### config.mk
export PLATFORM = asap7
export DESIGN_NAME = matmul_feeder_flat
export DESIGN_NICKNAME = d
export VERILOG_FILES = /design/src/rtl/matmul_feeder_if.sv /design/src/rtl/matmul_feeder.sv /design/src/flat_wrapper.sv
export SDC_FILE = /design/constraint.sdc
export NUM_CORES = 1
export LEC_CHECK = 0
export ABC_AREA = 0
export BUFFER_PORTS_ARGS = -buffer_cell BUFx2_ASAP7_75t_R
export CAP_MARGIN = 10
export CORE_UTILIZATION = 42
export CORNER = BC
export CTS_CLUSTER_DIAMETER = 10
export DETAILED_ROUTE_END_ITERATION = 10
export SLEW_MARGIN = 20
export SYNTH_ARGS = -nofsm -noshare
export SYNTH_HDL_FRONTEND = slang
export SYNTH_SLANG_ARGS = --single-unit
### constraint.sdc
# times in ps, capacitances in fF
create_clock -name clk_i -period 690 [get_ports clk_i]
set_clock_uncertainty 10 [all_clocks]
set_input_delay 0 -clock clk_i [delete_from_list [all_inputs] [get_ports clk_i]]
set_output_delay 0 -clock clk_i [all_outputs]
set_load 1 [all_outputs]
### src/rtl/matmul_feeder_if.sv
// Operand-request / skewed-vector bundle between the controller (master) and matmul_feeder (slave).
// The optional dimension fields exist only when MATMUL_FEEDER_DIM_EN is defined.
interface matmul_feeder_if #(
  parameter int DATA_WIDTH = 8,
  parameter int BUS_WIDTH  = 32
);
  localparam int MAX_DIM = BUS_WIDTH / DATA_WIDTH;
  localparam int MAT_W   = DATA_WIDTH * MAX_DIM * MAX_DIM;
  localparam int VEC_W   = DATA_WIDTH * MAX_DIM;
  localparam int DIM_W   = (MAX_DIM > 1) ? $clog2(MAX_DIM) : 1;

  logic             start_i;
  logic [MAT_W-1:0] a_mat_flat_i;
  logic [MAT_W-1:0] b_mat_flat_i;
  logic             clear_i;
`ifdef MATMUL_FEEDER_DIM_EN
  logic [DIM_W-1:0] dim_n_i;
  logic [DIM_W-1:0] dim_k_i;
  logic [DIM_W-1:0] dim_m_i;
`endif
  logic [VEC_W-1:0] a_flat_o;
  logic [VEC_W-1:0] b_flat_o;
  logic             start_operation_o;
  logic             busy_o;
  logic             done_o;

  modport master (
`ifdef MATMUL_FEEDER_DIM_EN
    output dim_n_i, dim_k_i, dim_m_i,
`endif
    output start_i, a_mat_flat_i, b_mat_flat_i, clear_i,
    input  a_flat_o, b_flat_o, start_operation_o, busy_o, done_o
  );

  modport slave (
`ifdef MATMUL_FEEDER_DIM_EN
    input  dim_n_i, dim_k_i, dim_m_i,
`endif
    input  start_i, a_mat_flat_i, b_mat_flat_i, clear_i,
    output a_flat_o, b_flat_o, start_operation_o, busy_o, done_o
  );
endinterface

### src/rtl/matmul_feeder.sv
// Latches A/B on start and streams diagonally skewed operand vectors, zero flush, then holds done until clear_i.
// First vector one cycle after start; done 3*MAX_DIM-1 edges after start; start_i ignored while busy. Option: MATMUL_FEEDER_DIM_EN.
module matmul_feeder #(
  parameter int DATA_WIDTH = 8,
  parameter int BUS_WIDTH  = 32
) (
  input logic            clk_i,
  input logic            rst_n_i,
  matmul_feeder_if.slave bus
);
  localparam int MAX_DIM      = BUS_WIDTH / DATA_WIDTH;
  localparam int ARRAY_LENGTH = 2 * MAX_DIM - 1;
  localparam int CNT_W        = $clog2(ARRAY_LENGTH + MAX_DIM) + 1;
  localparam int MAT_W        = DATA_WIDTH * MAX_DIM * MAX_DIM;
  localparam int VEC_W        = DATA_WIDTH * MAX_DIM;
  localparam logic [CNT_W-1:0] FEED_LAST  = CNT_W'(ARRAY_LENGTH - 1);
  localparam logic [CNT_W-1:0] FLUSH_LAST = CNT_W'(ARRAY_LENGTH + MAX_DIM - 1);

  typedef enum logic [1:0] {S_IDLE, S_FEED, S_FLUSH, S_HOLD} state_t;

  state_t           r_state, w_state_nxt;
  logic [CNT_W-1:0] r_cnt, w_cnt_nxt;
  logic [MAT_W-1:0] r_a_mat, r_b_mat, w_a_mat_nxt, w_b_mat_nxt;
  logic [VEC_W-1:0] r_a_vec, r_b_vec, w_a_vec_nxt, w_b_vec_nxt;
  logic             r_start_op, r_busy, r_done;
  logic             w_start_op_nxt, w_busy_nxt, w_done_nxt;

  logic [MAT_W-1:0] w_src_a, w_src_b;
  logic [CNT_W-1:0] w_vec_idx;
  logic [VEC_W-1:0] w_a_skew, w_b_skew;

`ifdef MATMUL_FEEDER_DIM_EN
  localparam int DIM_W = (MAX_DIM > 1) ? $clog2(MAX_DIM) : 1;
  logic [DIM_W-1:0] r_dim_n, r_dim_k, r_dim_m;
  logic [DIM_W-1:0] w_dim_n, w_dim_k, w_dim_m;

  // In IDLE the start-edge vector is built straight from the inputs being latched.
  assign w_dim_n = (r_state == S_IDLE) ? bus.dim_n_i : r_dim_n;
  assign w_dim_k = (r_state == S_IDLE) ? bus.dim_k_i : r_dim_k;
  assign w_dim_m = (r_state == S_IDLE) ? bus.dim_m_i : r_dim_m;
`endif

  assign w_src_a   = (r_state == S_IDLE) ? bus.a_mat_flat_i : r_a_mat;
  assign w_src_b   = (r_state == S_IDLE) ? bus.b_mat_flat_i : r_b_mat;
  assign w_vec_idx = (r_state == S_IDLE) ? '0 : r_cnt + 1'b1;

  // Lane i on cycle c carries the k = c-i diagonal element.
  always_comb begin
    w_a_skew = '0;
    w_b_skew = '0;
    for (int i = 0; i < MAX_DIM; i++) begin
      for (int k = 0; k < MAX_DIM; k++) begin
        if (int'(w_vec_idx) == i + k) begin
`ifdef MATMUL_FEEDER_DIM_EN
          if (i <= int'(w_dim_n) && k <= int'(w_dim_k))
`endif
            w_a_skew[i*DATA_WIDTH +: DATA_WIDTH] = w_src_a[(i*MAX_DIM+k)*DATA_WIDTH +: DATA_WIDTH];
`ifdef MATMUL_FEEDER_DIM_EN
          if (k <= int'(w_dim_k) && i <= int'(w_dim_m))
`endif
            w_b_skew[i*DATA_WIDTH +: DATA_WIDTH] = w_src_b[(k*MAX_DIM+i)*DATA_WIDTH +: DATA_WIDTH];
        end
      end
    end
  end

  always_comb begin
    w_state_nxt    = r_state;
    w_cnt_nxt      = r_cnt;
    w_a_mat_nxt    = r_a_mat;
    w_b_mat_nxt    = r_b_mat;
    w_a_vec_nxt    = '0;
    w_b_vec_nxt    = '0;
    w_start_op_nxt = r_start_op;
    w_busy_nxt     = r_busy;
    w_done_nxt     = r_done;
    case (r_state)
      S_IDLE: begin
        w_start_op_nxt = 1'b0;
        w_busy_nxt     = 1'b0;
        w_done_nxt     = 1'b0;
        if (bus.start_i) begin
          w_state_nxt    = S_FEED;
          w_cnt_nxt      = '0;
          w_a_mat_nxt    = bus.a_mat_flat_i;
          w_b_mat_nxt    = bus.b_mat_flat_i;
          w_a_vec_nxt    = w_a_skew;
          w_b_vec_nxt    = w_b_skew;
          w_start_op_nxt = 1'b1;
          w_busy_nxt     = 1'b1;
        end
      end
      S_FEED: begin
        w_cnt_nxt = r_cnt + 1'b1;
        if (r_cnt == FEED_LAST) begin
          w_state_nxt = S_FLUSH;
        end else begin
          w_a_vec_nxt = w_a_skew;
          w_b_vec_nxt = w_b_skew;
        end
      end
      S_FLUSH: begin
        // The counter keeps running from FEED, so the flush ends at a fixed absolute count.
        if (r_cnt == FLUSH_LAST) begin
          w_state_nxt = S_HOLD;
          w_done_nxt  = 1'b1;
        end else begin
          w_cnt_nxt = r_cnt + 1'b1;
        end
      end
      S_HOLD: begin
        if (bus.clear_i) begin
          w_state_nxt    = S_IDLE;
          w_cnt_nxt      = '0;
          w_start_op_nxt = 1'b0;
          w_busy_nxt     = 1'b0;
          w_done_nxt     = 1'b0;
        end
      end
      default: begin
        w_state_nxt = S_IDLE;
      end
    endcase
  end

  always_ff @(posedge clk_i or negedge rst_n_i) begin
    if (!rst_n_i) begin
      r_state    <= S_IDLE;
      r_cnt      <= '0;
      r_a_mat    <= '0;
      r_b_mat    <= '0;
      r_a_vec    <= '0;
      r_b_vec    <= '0;
      r_start_op <= 1'b0;
      r_busy     <= 1'b0;
      r_done     <= 1'b0;
    end else begin
      r_state    <= w_state_nxt;
      r_cnt      <= w_cnt_nxt;
      r_a_mat    <= w_a_mat_nxt;
      r_b_mat    <= w_b_mat_nxt;
      r_a_vec    <= w_a_vec_nxt;
      r_b_vec    <= w_b_vec_nxt;
      r_start_op <= w_start_op_nxt;
      r_busy     <= w_busy_nxt;
      r_done     <= w_done_nxt;
    end
  end

`ifdef MATMUL_FEEDER_DIM_EN
  always_ff @(posedge clk_i or negedge rst_n_i) begin
    if (!rst_n_i) begin
      r_dim_n <= '0;
      r_dim_k <= '0;
      r_dim_m <= '0;
    end else if (r_state == S_IDLE && bus.start_i) begin
      r_dim_n <= bus.dim_n_i;
      r_dim_k <= bus.dim_k_i;
      r_dim_m <= bus.dim_m_i;
    end
  end
`endif

  assign bus.a_flat_o          = r_a_vec;
  assign bus.b_flat_o          = r_b_vec;
  assign bus.start_operation_o = r_start_op;
  assign bus.busy_o            = r_busy;
  assign bus.done_o            = r_done;
endmodule
### src/flat_wrapper.sv
// flat-port wrapper written by rule: the top's interface ports become plain ports
module matmul_feeder_flat 
#(
  parameter int DATA_WIDTH = 8,
  parameter int BUS_WIDTH  = 32
)
  (clk_i, rst_n_i, bus_start_i, bus_a_mat_flat_i, bus_b_mat_flat_i, bus_clear_i, bus_a_flat_o, bus_b_flat_o, bus_start_operation_o, bus_busy_o, bus_done_o);
  matmul_feeder_if #(.DATA_WIDTH(DATA_WIDTH), .BUS_WIDTH(BUS_WIDTH)) bus_i ();
  input logic clk_i;
  input logic rst_n_i;
  input wire logic [$bits(bus_i.start_i)-1:0] bus_start_i;
  input wire logic [$bits(bus_i.a_mat_flat_i)-1:0] bus_a_mat_flat_i;
  input wire logic [$bits(bus_i.b_mat_flat_i)-1:0] bus_b_mat_flat_i;
  input wire logic [$bits(bus_i.clear_i)-1:0] bus_clear_i;
  output wire logic [$bits(bus_i.a_flat_o)-1:0] bus_a_flat_o;
  output wire logic [$bits(bus_i.b_flat_o)-1:0] bus_b_flat_o;
  output wire logic [$bits(bus_i.start_operation_o)-1:0] bus_start_operation_o;
  output wire logic [$bits(bus_i.busy_o)-1:0] bus_busy_o;
  output wire logic [$bits(bus_i.done_o)-1:0] bus_done_o;
  assign bus_i.start_i = bus_start_i;
  assign bus_i.a_mat_flat_i = bus_a_mat_flat_i;
  assign bus_i.b_mat_flat_i = bus_b_mat_flat_i;
  assign bus_i.clear_i = bus_clear_i;
  assign bus_a_flat_o = bus_i.a_flat_o;
  assign bus_b_flat_o = bus_i.b_flat_o;
  assign bus_start_operation_o = bus_i.start_operation_o;
  assign bus_busy_o = bus_i.busy_o;
  assign bus_done_o = bus_i.done_o;
  matmul_feeder #(.DATA_WIDTH(DATA_WIDTH), .BUS_WIDTH(BUS_WIDTH)) u_core (.clk_i(clk_i), .rst_n_i(rst_n_i), .bus(bus_i));
endmodule
### asap7_excerpts/config.mk
# Some lines of asap7/config.mk
# A value set with ?= is a default, which the design's own settings replace.
export DONT_USE_CELLS          = *x1p*_ASAP7* *xp*_ASAP7*
export DONT_USE_CELLS          += SDF* ICG*
export PLACE_DENSITY ?= 0.60
export MIN_ROUTING_LAYER       ?= M2
export MIN_CLK_ROUTING_LAYER   ?= M4
export MAX_ROUTING_LAYER       ?= M7
### asap7_excerpts/tech.lef
# Some lines of asap7/lef/asap7_tech_1x_201209.lef
LAYER M1
  TYPE ROUTING ;
  DIRECTION VERTICAL ;
  PITCH 0.036 ;
  WIDTH 0.018 ;
END M1
LAYER M2
  TYPE ROUTING ;
  DIRECTION HORIZONTAL ;
  WIDTH 0.018 ;
  PITCH 0.045 0.036 ;
END M2
LAYER M3
  TYPE ROUTING ;
  DIRECTION VERTICAL ;
  PITCH 0.036 ;
  WIDTH 0.018 ;
END M3
LAYER M4
  TYPE ROUTING ;
  DIRECTION HORIZONTAL ;
  PITCH 0.048 ;
  WIDTH 0.024 ;
END M4
LAYER M5
  TYPE ROUTING ;
  DIRECTION VERTICAL ;
  PITCH 0.048 ;
  WIDTH 0.024 ;
END M5
LAYER M6
  TYPE ROUTING ;
  DIRECTION HORIZONTAL ;
  PITCH 0.064 ;
  WIDTH 0.032 ;
END M6
LAYER M7
  TYPE ROUTING ;
  DIRECTION VERTICAL ;
  PITCH 0.064 ;
  WIDTH 0.032 ;
  TYPE ROUTING ;
  DIRECTION VERTICAL ;
END M7
# Some lines of asap7/lef/asap7sc7p5t_28_R_1x_220121a.lef
SITE asap7sc7p5t
  CLASS CORE ;
  SIZE 0.054 BY 0.270 ;
END asap7sc7p5t
### asap7_excerpts/setRC.tcl
# Some lines of asap7/setRC.tcl
# Resistance in kohm and capacitance in fF, per um of wire. Final timing uses extracted values instead.
set_layer_rc -layer M2 -resistance 4.62311E-02 -capacitance 1.84542E-01
set_layer_rc -layer M3 -resistance 3.63251E-02 -capacitance 1.53955E-01
set_layer_rc -layer M4 -resistance 2.03083E-02 -capacitance 1.89434E-01
set_layer_rc -layer M5 -resistance 1.93005E-02 -capacitance 1.71593E-01
set_layer_rc -layer M6 -resistance 1.18619E-02 -capacitance 1.76146E-01
set_layer_rc -layer M7 -resistance 1.25311E-02 -capacitance 1.47030E-01
set_wire_rc -signal -resistance 3.23151E-02 -capacitance 1.73323E-01
set_wire_rc -clock -resistance 5.13971E-02 -capacitance 1.44549E-01
### asap7_excerpts/cells.lib
/* Excerpt of the cell library that the flow read, with its values unchanged. It holds, for a
   selection of cell families, the type with the most total area after synthesis. It also covers
   part of the worst setup path after layout. Delay tables are given for some arcs of that path, cut
   to the rows and columns near its slews and loads. Where several tables fit an arc's edges, the
   slowest sets its delay; tables that set no delay on this path are left out. Further tables are
   examples, with their first few index points only. All files have the units and conditions of the
   first. Everything else is left out. */
/* asap7/lib/NLDM/asap7sc7p5t_AO_RVT_FF_nldm_211120.lib.gz */
library (asap7sc7p5t_AO_RVT_FF_nldm_211120) {
  delay_model : table_lookup;
  capacitive_load_unit (1,ff);
  leakage_power_unit : "1pW";
  time_unit : "1ps";
  voltage_unit : "1V";
  input_threshold_pct_fall : 50;
  input_threshold_pct_rise : 50;
  nom_temperature : 0;
  nom_voltage : 0.77;
  output_threshold_pct_fall : 50;
  output_threshold_pct_rise : 50;
  slew_lower_threshold_pct_fall : 10;
  slew_lower_threshold_pct_rise : 10;
  slew_upper_threshold_pct_fall : 90;
  slew_upper_threshold_pct_rise : 90;
  operating_conditions (PVT_0P77V_0C) {
    process : 1;
    temperature : 0;
    voltage : 0.77;
  }
  lu_table_template (delay_template_7x7_x1) {
    variable_1 : input_net_transition;
    variable_2 : total_output_net_capacitance;
  }
  power_lut_template (power_template_7x7_x1) {
    variable_1 : input_transition_time;
    variable_2 : total_output_net_capacitance;
  }
  cell (AO21x1_ASAP7_75t_R) {
    area : 0.08748;
    leakage_power () {
      value : 82.0151;
    }
    pin (Y) {
      direction : output;
      function : "(A1 * A2) + (B)";
      timing () {
        related_pin : "B";
        timing_sense : positive_unate;
        timing_type : combinational;
        when : "(!A1 * A2)";
        cell_fall (delay_template_7x7_x1) {
          index_1 ("20, 40");
          index_2 ("0.72, 1.44");
          values ( \
            "18.1893, 20.3957", \
            "21.4145, 23.7052" \
          );
        }
      }
      internal_power () {
        related_pin : "B";
        when : "(!A1 * !A2)";
        rise_power (power_template_7x7_x1) {
          index_1 ("5, 10, 20");
          index_2 ("0.72, 1.44, 2.88");
          values ( \
            "0.124563, 0.130423, 0.135505", \
            "0.118582, 0.123404, 0.128664", \
            "0.11508, 0.119451, 0.125006" \
          );
        }
      }
    }
    pin (A1) {
      direction : input;
      capacitance : 0.620008;
    }
    pin (A2) {
      direction : input;
      capacitance : 0.634173;
    }
    pin (B) {
      direction : input;
      capacitance : 0.634463;
    }
  }
}
/* asap7/lib/NLDM/asap7sc7p5t_INVBUF_RVT_FF_nldm_220122.lib.gz */
library (asap7sc7p5t_INVBUF_RVT_FF_nldm_211120) {
  lu_table_template (delay_template_7x7_x1) {
    variable_1 : input_net_transition;
    variable_2 : total_output_net_capacitance;
  }
  cell (BUFx2_ASAP7_75t_R) {
    area : 0.0729;
    pin (Y) {
      direction : output;
      function : "A";
      timing () {
        related_pin : "A";
        timing_sense : positive_unate;
        timing_type : combinational;
        cell_rise (delay_template_7x7_x1) {
          index_1 ("5, 10");
          index_2 ("1.44, 2.88");
          values ( \
            "12.833, 15.1458", \
            "14.375, 16.6819" \
          );
        }
      }
    }
    pin (A) {
      direction : input;
      capacitance : 0.577042;
    }
  }
}
/* asap7/lib/NLDM/asap7sc7p5t_OA_RVT_FF_nldm_211120.lib.gz */
library (asap7sc7p5t_OA_RVT_FF_nldm_211120) {
  lu_table_template (delay_template_7x7_x1) {
    variable_1 : input_net_transition;
    variable_2 : total_output_net_capacitance;
  }
  cell (OA211x2_ASAP7_75t_R) {
    area : 0.11664;
    leakage_power () {
      value : 109.87;
    }
    pin (Y) {
      direction : output;
      function : "(A1 * B * C) + (A2 * B * C)";
    }
    pin (A1) {
      direction : input;
      capacitance : 0.541166;
    }
    pin (A2) {
      direction : input;
      capacitance : 0.570419;
    }
    pin (B) {
      direction : input;
      capacitance : 0.437017;
    }
    pin (C) {
      direction : input;
      capacitance : 0.447261;
    }
  }
  cell (OAI22x1_ASAP7_75t_R) {
    area : 0.1458;
    pin (Y) {
      direction : output;
      function : "(!A1 * !A2) + (!B1 * !B2)";
      timing () {
        related_pin : "B2";
        timing_sense : negative_unate;
        timing_type : combinational;
        when : "(A1 * A2 * !B1)";
        cell_rise (delay_template_7x7_x1) {
          index_1 ("10, 20, 40");
          index_2 ("0.72, 1.44");
          values ( \
            "10.5679, 12.4544", \
            "13.3828, 15.5821", \
            "17.3415, 20.1724" \
          );
        }
      }
    }
    pin (A1) {
      direction : input;
      capacitance : 1.19764;
    }
    pin (A2) {
      direction : input;
      capacitance : 1.33519;
    }
    pin (B1) {
      direction : input;
      capacitance : 1.10439;
    }
    pin (B2) {
      direction : input;
      capacitance : 1.24926;
    }
  }
}
/* asap7/lib/NLDM/asap7sc7p5t_SIMPLE_RVT_FF_nldm_211120.lib.gz */
library (asap7sc7p5t_SIMPLE_RVT_FF_nldm_250407) {
  lu_table_template (delay_template_7x7) {
    variable_1 : input_net_transition;
    variable_2 : total_output_net_capacitance;
  }
  cell (NOR2x1_ASAP7_75t_R) {
    area : 0.08748;
    cell_leakage_power : 45.8729;
    leakage_power () {
      value : 45.8729;
    }
    pin (Y) {
      direction : output;
      function : "(!A * !B)";
      timing () {
        related_pin : "B";
        timing_sense : negative_unate;
        timing_type : combinational;
        cell_fall (delay_template_7x7) {
          index_1 ("160, 320");
          index_2 ("0.72, 1.44");
          values ( \
            "18.2503, 24.149", \
            "23.5388, 31.4111" \
          );
        }
      }
    }
    pin (A) {
      direction : input;
      capacitance : 1.08944;
    }
    pin (B) {
      direction : input;
      capacitance : 1.10419;
    }
  }
}
/* asap7/lib/NLDM/asap7sc7p5t_SEQ_RVT_FF_nldm_220123.lib */
library (asap7sc7p5t_SEQ_RVT_FF_nldm_220123) {
  lu_table_template (delay_template_7x7) {
    variable_1 : input_net_transition;
    variable_2 : total_output_net_capacitance;
  }
  power_lut_template (passive_power_template_7x1) {
    variable_1 : input_transition_time;
  }
  cell (DFFASRHQNx1_ASAP7_75t_R) {
    area : 0.37908;
    leakage_power () {
      value : 190.671;
    }
    pin (QN) {
      direction : output;
      function : "IQN";
      timing () {
        related_pin : "CLK";
        timing_sense : non_unate;
        timing_type : rising_edge;
        cell_fall (delay_template_7x7) {
          index_1 ("10, 20");
          index_2 ("23.04, 46.08");
          values ( \
            "101.169, 154.744", \
            "103.966, 157.508" \
          );
        }
      }
    }
    pin (CLK) {
      direction : input;
      capacitance : 0.503152;
      internal_power () {
        when : "(!D * !RESETN * !SETN * !QN)";
        rise_power (passive_power_template_7x1) {
          index_1 ("5, 10, 20");
          values ( \
            "0.3345, 0.32966, 0.324972" \
          );
        }
      }
    }
    pin (D) {
      direction : input;
      capacitance : 0.623429;
    }
    pin (RESETN) {
      direction : input;
      capacitance : 0.802909;
    }
    pin (SETN) {
      direction : input;
      capacitance : 1.16446;
    }
    ff (IQN,IQNN) {
      clear : "!SETN";
      clocked_on : "CLK";
      next_state : "!D";
      preset : "!RESETN";
    }
  }
}
# Use of the excerpt's cells after synthesis
[synth_cells_by_type]
columns = ["lib_cell", "count", "total_area_um2"]
rows = [
  ["DFFASRHQNx1", 329, 124.717],
  ["AO21x1", 294, 25.719],
  ["NOR2x1", 230, 20.120],
  ["OA211x2", 70, 8.165],
  ["BUFx2", 94, 6.853],
  ["OAI22x1", 41, 5.978],
  ["other types (27)", 433, 39.089],
  ["all cells", 1491, 230.641],
]

# Cell delays on the worst setup path of the routed design
# Extracted parasitics: loads include the wires, and delays are computed at the effective capacitance, not at the whole load.
[layout_launch]
kind = "reg-to-reg"
launch_clock_arrival_ps = 68.8
[layout_path_arcs]
columns = ["lib_cell", "arc", "edge_in_out", "wire_delay_in_ps", "input_slew_ps", "fanout", "load_cap_fF", "arc_delay_ps", "t_out_ps"]
rows = [
  ["DFFASRHQNx1", "CLK -> QN", "rise -> fall", 0.0, 15.3, 27, 23.21, 101.2, 170.0],
  ["NAND2x2", "A -> Y", "fall -> rise", 1.7, 129.8, 29, 26.27, 76.7, 248.4],
  ["BUFx3", "A -> Y", "rise -> rise", 14.3, 121.1, 63, 62.17, 50.0, 312.8],
  ["NOR2x1", "B -> Y", "rise -> fall", 49.4, 200.4, 1, 0.69, 19.3, 381.5],
  ["AO21x1", "B -> Y", "fall -> fall", 0.0, 28.6, 1, 1.37, 21.6, 403.0],
  ["OAI22x1", "B2 -> Y", "fall -> rise", 0.1, 13.7, 1, 1.33, 13.3, 416.4],
  ["OA21x2", "A2 -> Y", "rise -> rise", 0.2, 41.0, 1, 0.66, 21.8, 438.4],
  ["BUFx2", "A -> Y", "rise -> rise", 0.0, 8.8, 1, 0.71, 12.8, 451.3],
]
[layout_capture]
arrival_time_ps = 451.3
t_required_ps = 733.8
slack_ps = 282.5

==> impl_results.md <==
- Status: finished with violations
- Failing checks: hold timing
- DP HPWL: 4010 um
- Chip height: 25.4 um
- Final hold slack: -32.3 ps
- Setup-failing EPs final: 0
- Cells after DPL: 2213
- Syn. warnings: 1
- Combinational Power Share: 0.497
- Leakage power total: 166 nW
- Power Dens Cells: 11300 nW/um^2
- # IOs: 327
- Compound-gate portion of the synthesized area: 0.249
- CTS tree: done
- Clock sink count: 329
- Final RePlAce weighted congestion: 0.581
- Sequential fraction of design power: 0.350
- Post-Synthesis Cell Area: 231 sq um
- M4 Usage GRT: 0.0330
- 1st-iter DRT viols: 576
- Largest family of logic cells by synthesized area: compound AO/OA/AOI/OAI gates
- Simple-gate share of the synthesized area: 0.143
- RSZ-0062 raised after global routing: no
- Clock-pin transition on the worst setup and hold timing paths: 15 ps
- Cells after synthesis: 1491
- First-pass GRT wire length: 9280 um
- Global Route Usage Sum: 0.112
- Power Total: 0.00393 W
- Hold path depth: 5
- Adder-Cell Fraction of Synth Area: 0
- Number of global-route vias before repair: 17.1k
- Pre-Repair DR Iteration Count: 4
- CP endpoint kind: flop
- Setup CP Type: reg2reg
- Core area: 543 sq um
- M2 Use GR: 0.259
- Total net switching power: 0.00141 W
- VDD IR max: 0.00356 V
- Synth async-reset ratio: 1.00
- Max-cap check violation count: 0
- CP Launch Type: flop
- Nets@finish: 3318
- Worst EP arrival: 451 ps
- Fin cells: 3244
- Register bit total from synthesis: 329
- Largest area contributor in the netlist: DFFASRHQNx1
- Final wirelength: 6700 um
- Via count: 20.8k
- Syn_area_per_cell: 0.155 sq um
- Synth cell types: 33
- GR Util M3: 0.229
- Clock Latency Late Sink: 71 ps
- Setup bufs post-CTS: 0
- Worst-margin pin slew: 298 ps
- Crit Path Max Fanout: 63
- Die width: 25.4 um
- Slew HR: 0.0682
- Clock share of power: 0.154
- Post-route ant nets: 0
- CTS root buf: BUFx8
- Yosys top cell area share: 0.541
- Maximum clock frequency: 2450 MHz
- Area of the die: 647 sq um
- Xor and xnor fraction of the mapped netlist area: 0
- Layout area overhead: 50.9%
- IO Port Bufs: 326
- Crit path time final: 407 ps
- Hold Vio Cnt, Final: 228
- Remaining Overflow, GRT: 0
- Fraction of layout cells with a size suffix above 1: 0.516
- Clock tree buffer depth: 3
- Worst Hold Class: in2reg
- Max Transition Viols Final: 0
- H-Tree Depth: 1
- Hold buffers post-CTS: 451
- Seq/Total Area, Yosys: 0.541
- Top_reg_cell synth: DFFASRHQNx1
- Fin util: 0.641
- GRT Max-Usage Layer: M2
- Wirelength per Cell: 2.06 um
- Critical path required time: 734 ps
- Period utilization: 0.591
- Switching Share: 0.359
- Total CTS buffers: 21
- Post-route setup TNS: 0 ps
- DRC viols: 0
- Starting Density: 0.425
- Inserted Diodes: 0
- Cells taking the most area after synthesis: DFFASRHQNx1 54%, AO21x1 11%, NOR2x1 8.7%
- Via-to-Cell Ratio: 6.42
- Int Power: 0.00252 W
- Row count: 86
- R2R cell count: 7
- Largest net degree at the start of global routing: 125
## worst paths after layout
check | slack (ps) | end | from
min in group asynchronous | 9 | u_core.r_b_mat[23] | rst_n_i
max in group asynchronous | 539 | u_core.r_b_mat[109] | rst_n_i
worst min-delay path | -32 | u_core.r_a_mat[26] | bus_a_mat_flat_i[26]
worst max-delay path | 283 | u_core.bus.b_flat_o[29] | u_core.r_state[0]
worst max register to register | 283 | u_core.bus.b_flat_o[29] | u_core.r_state[0]
worst min register to register | 35 | u_core.bus.b_flat_o[2] | u_core.r_b_mat[98]
## synthesized netlist by cell type, types with 20 or more instances
| cell | count |
|---|---|
| AO221x1 | 20 |
| AO21x1 | 294 |
| INVx1 | 135 |
| AND2x2 | 50 |
| OA21x2 | 67 |
| BUFx2 | 94 |
| OA211x2 | 70 |
| DFFASRHQNx1 | 329 |
| NAND2x1 | 72 |
| OAI22x1 | 41 |
| NOR2x1 | 230 |
## sequential cells by signal, indices dropped and copies added (netlist names)
| signal | cells |
|---|---|
| u_core.bus.done_o | 1 |
| u_core.r_b_mat | 128 |
| u_core.bus.a_flat_o | 32 |
| u_core.bus.b_flat_o | 32 |
| u_core.bus.start_operation_o | 1 |
| u_core.r_a_mat | 128 |
| u_core.r_state | 2 |
| u_core.r_cnt | 5 |
## power groups by stage
stage          registers (W)  clock network [W]  logic [W]
5_1_grt              0.00139           0.000629    0.00204
3_3_place_gp         0.00138                  0    0.00144
2_1_floorplan        0.00134                  0    0.00130
4_1_cts              0.00137           0.000610    0.00169
3_5_place_dp         0.00139                  0    0.00145
6_report             0.00138           0.000604    0.00195
## critical path, stage by stage (launching register included)
cell	delay (ps)
DFFASRHQNx1	101
NAND2x2	77
BUFx3	50
NOR2x1	19
AO21x1	22
OAI22x1	13
OA21x2	22
BUFx2	13
## cells by family (layout without fill, tap and decap cells)
group,after synthesis,after routing
AOI/OAI and AO/OA,537,537
and+or+nand+nor,373,373
DFF,329,329
buffers and inverters,251,1504
other,1,329
## metal layers
metal / wire length [um] / part of all wire
M3: 3430 / 0.51
M5: 268 / 0.040
M7: 0 / 0
M2: 2310 / 0.34
M6: 0 / 0
M4: 691 / 0.10
## layout by cell type, fill, tap and decap left out, types with 2 or more instances in the layout
cell / Yosys / layout
AND5x1: 3 / 3
AND2x4: 2 / 2
OA211x2: 70 / 70
AO21x2: 1 / 2
OR4x1: 3 / 3
INVx3: 0 / 2
OA21x2: 67 / 67
AO32x1: 6 / 6
AO221x1: 20 / 20
AOI221x1: 16 / 16
INVx4: 0 / 2
BUFx16f: 0 / 18
TIEHIx1: 1 / 329
BUFx12: 0 / 4
OR2x2: 3 / 3
AO21x1: 294 / 293
OAI22x1: 41 / 41
BUFx3: 12 / 6
AND2x2: 50 / 50
OR3x1: 4 / 4
OAI21x1: 2 / 2
BUFx2: 94 / 1317
OA222x2: 16 / 16
CKINVDCx6p67: 0 / 2
OR5x1: 2 / 2
INVx5: 0 / 2
BUFx6f: 3 / 7
NAND2x1: 72 / 72
BUFx8: 0 / 6
DFFASRHQNx1: 329 / 329
INVx1: 135 / 135
AO222x2: 2 / 2
NOR2x1: 230 / 230
## layout make-up
class | instances | area [sq um]
multi-input combinational | 910 | 90.5
fill | 2781 | 195
timing repair buffer | 1332 | 98.1
clock buffer | 26 | 7.19
clock inverter | 11 | 2.23
tap | 172 | 5.02
tie | 329 | 14.4
sequential | 329 | 125
inverter | 135 | 5.90
## through the flow
step	instance area [sq um]	setup WS [ps]
5_1_grt	348	269
4_1_cts	308	281
2_1_floorplan	245	466
3_5_place_dp	266	284
3_3_place_gp	266	290
6_report	348	283
Note: power is estimated with default switching activity, not from simulation.
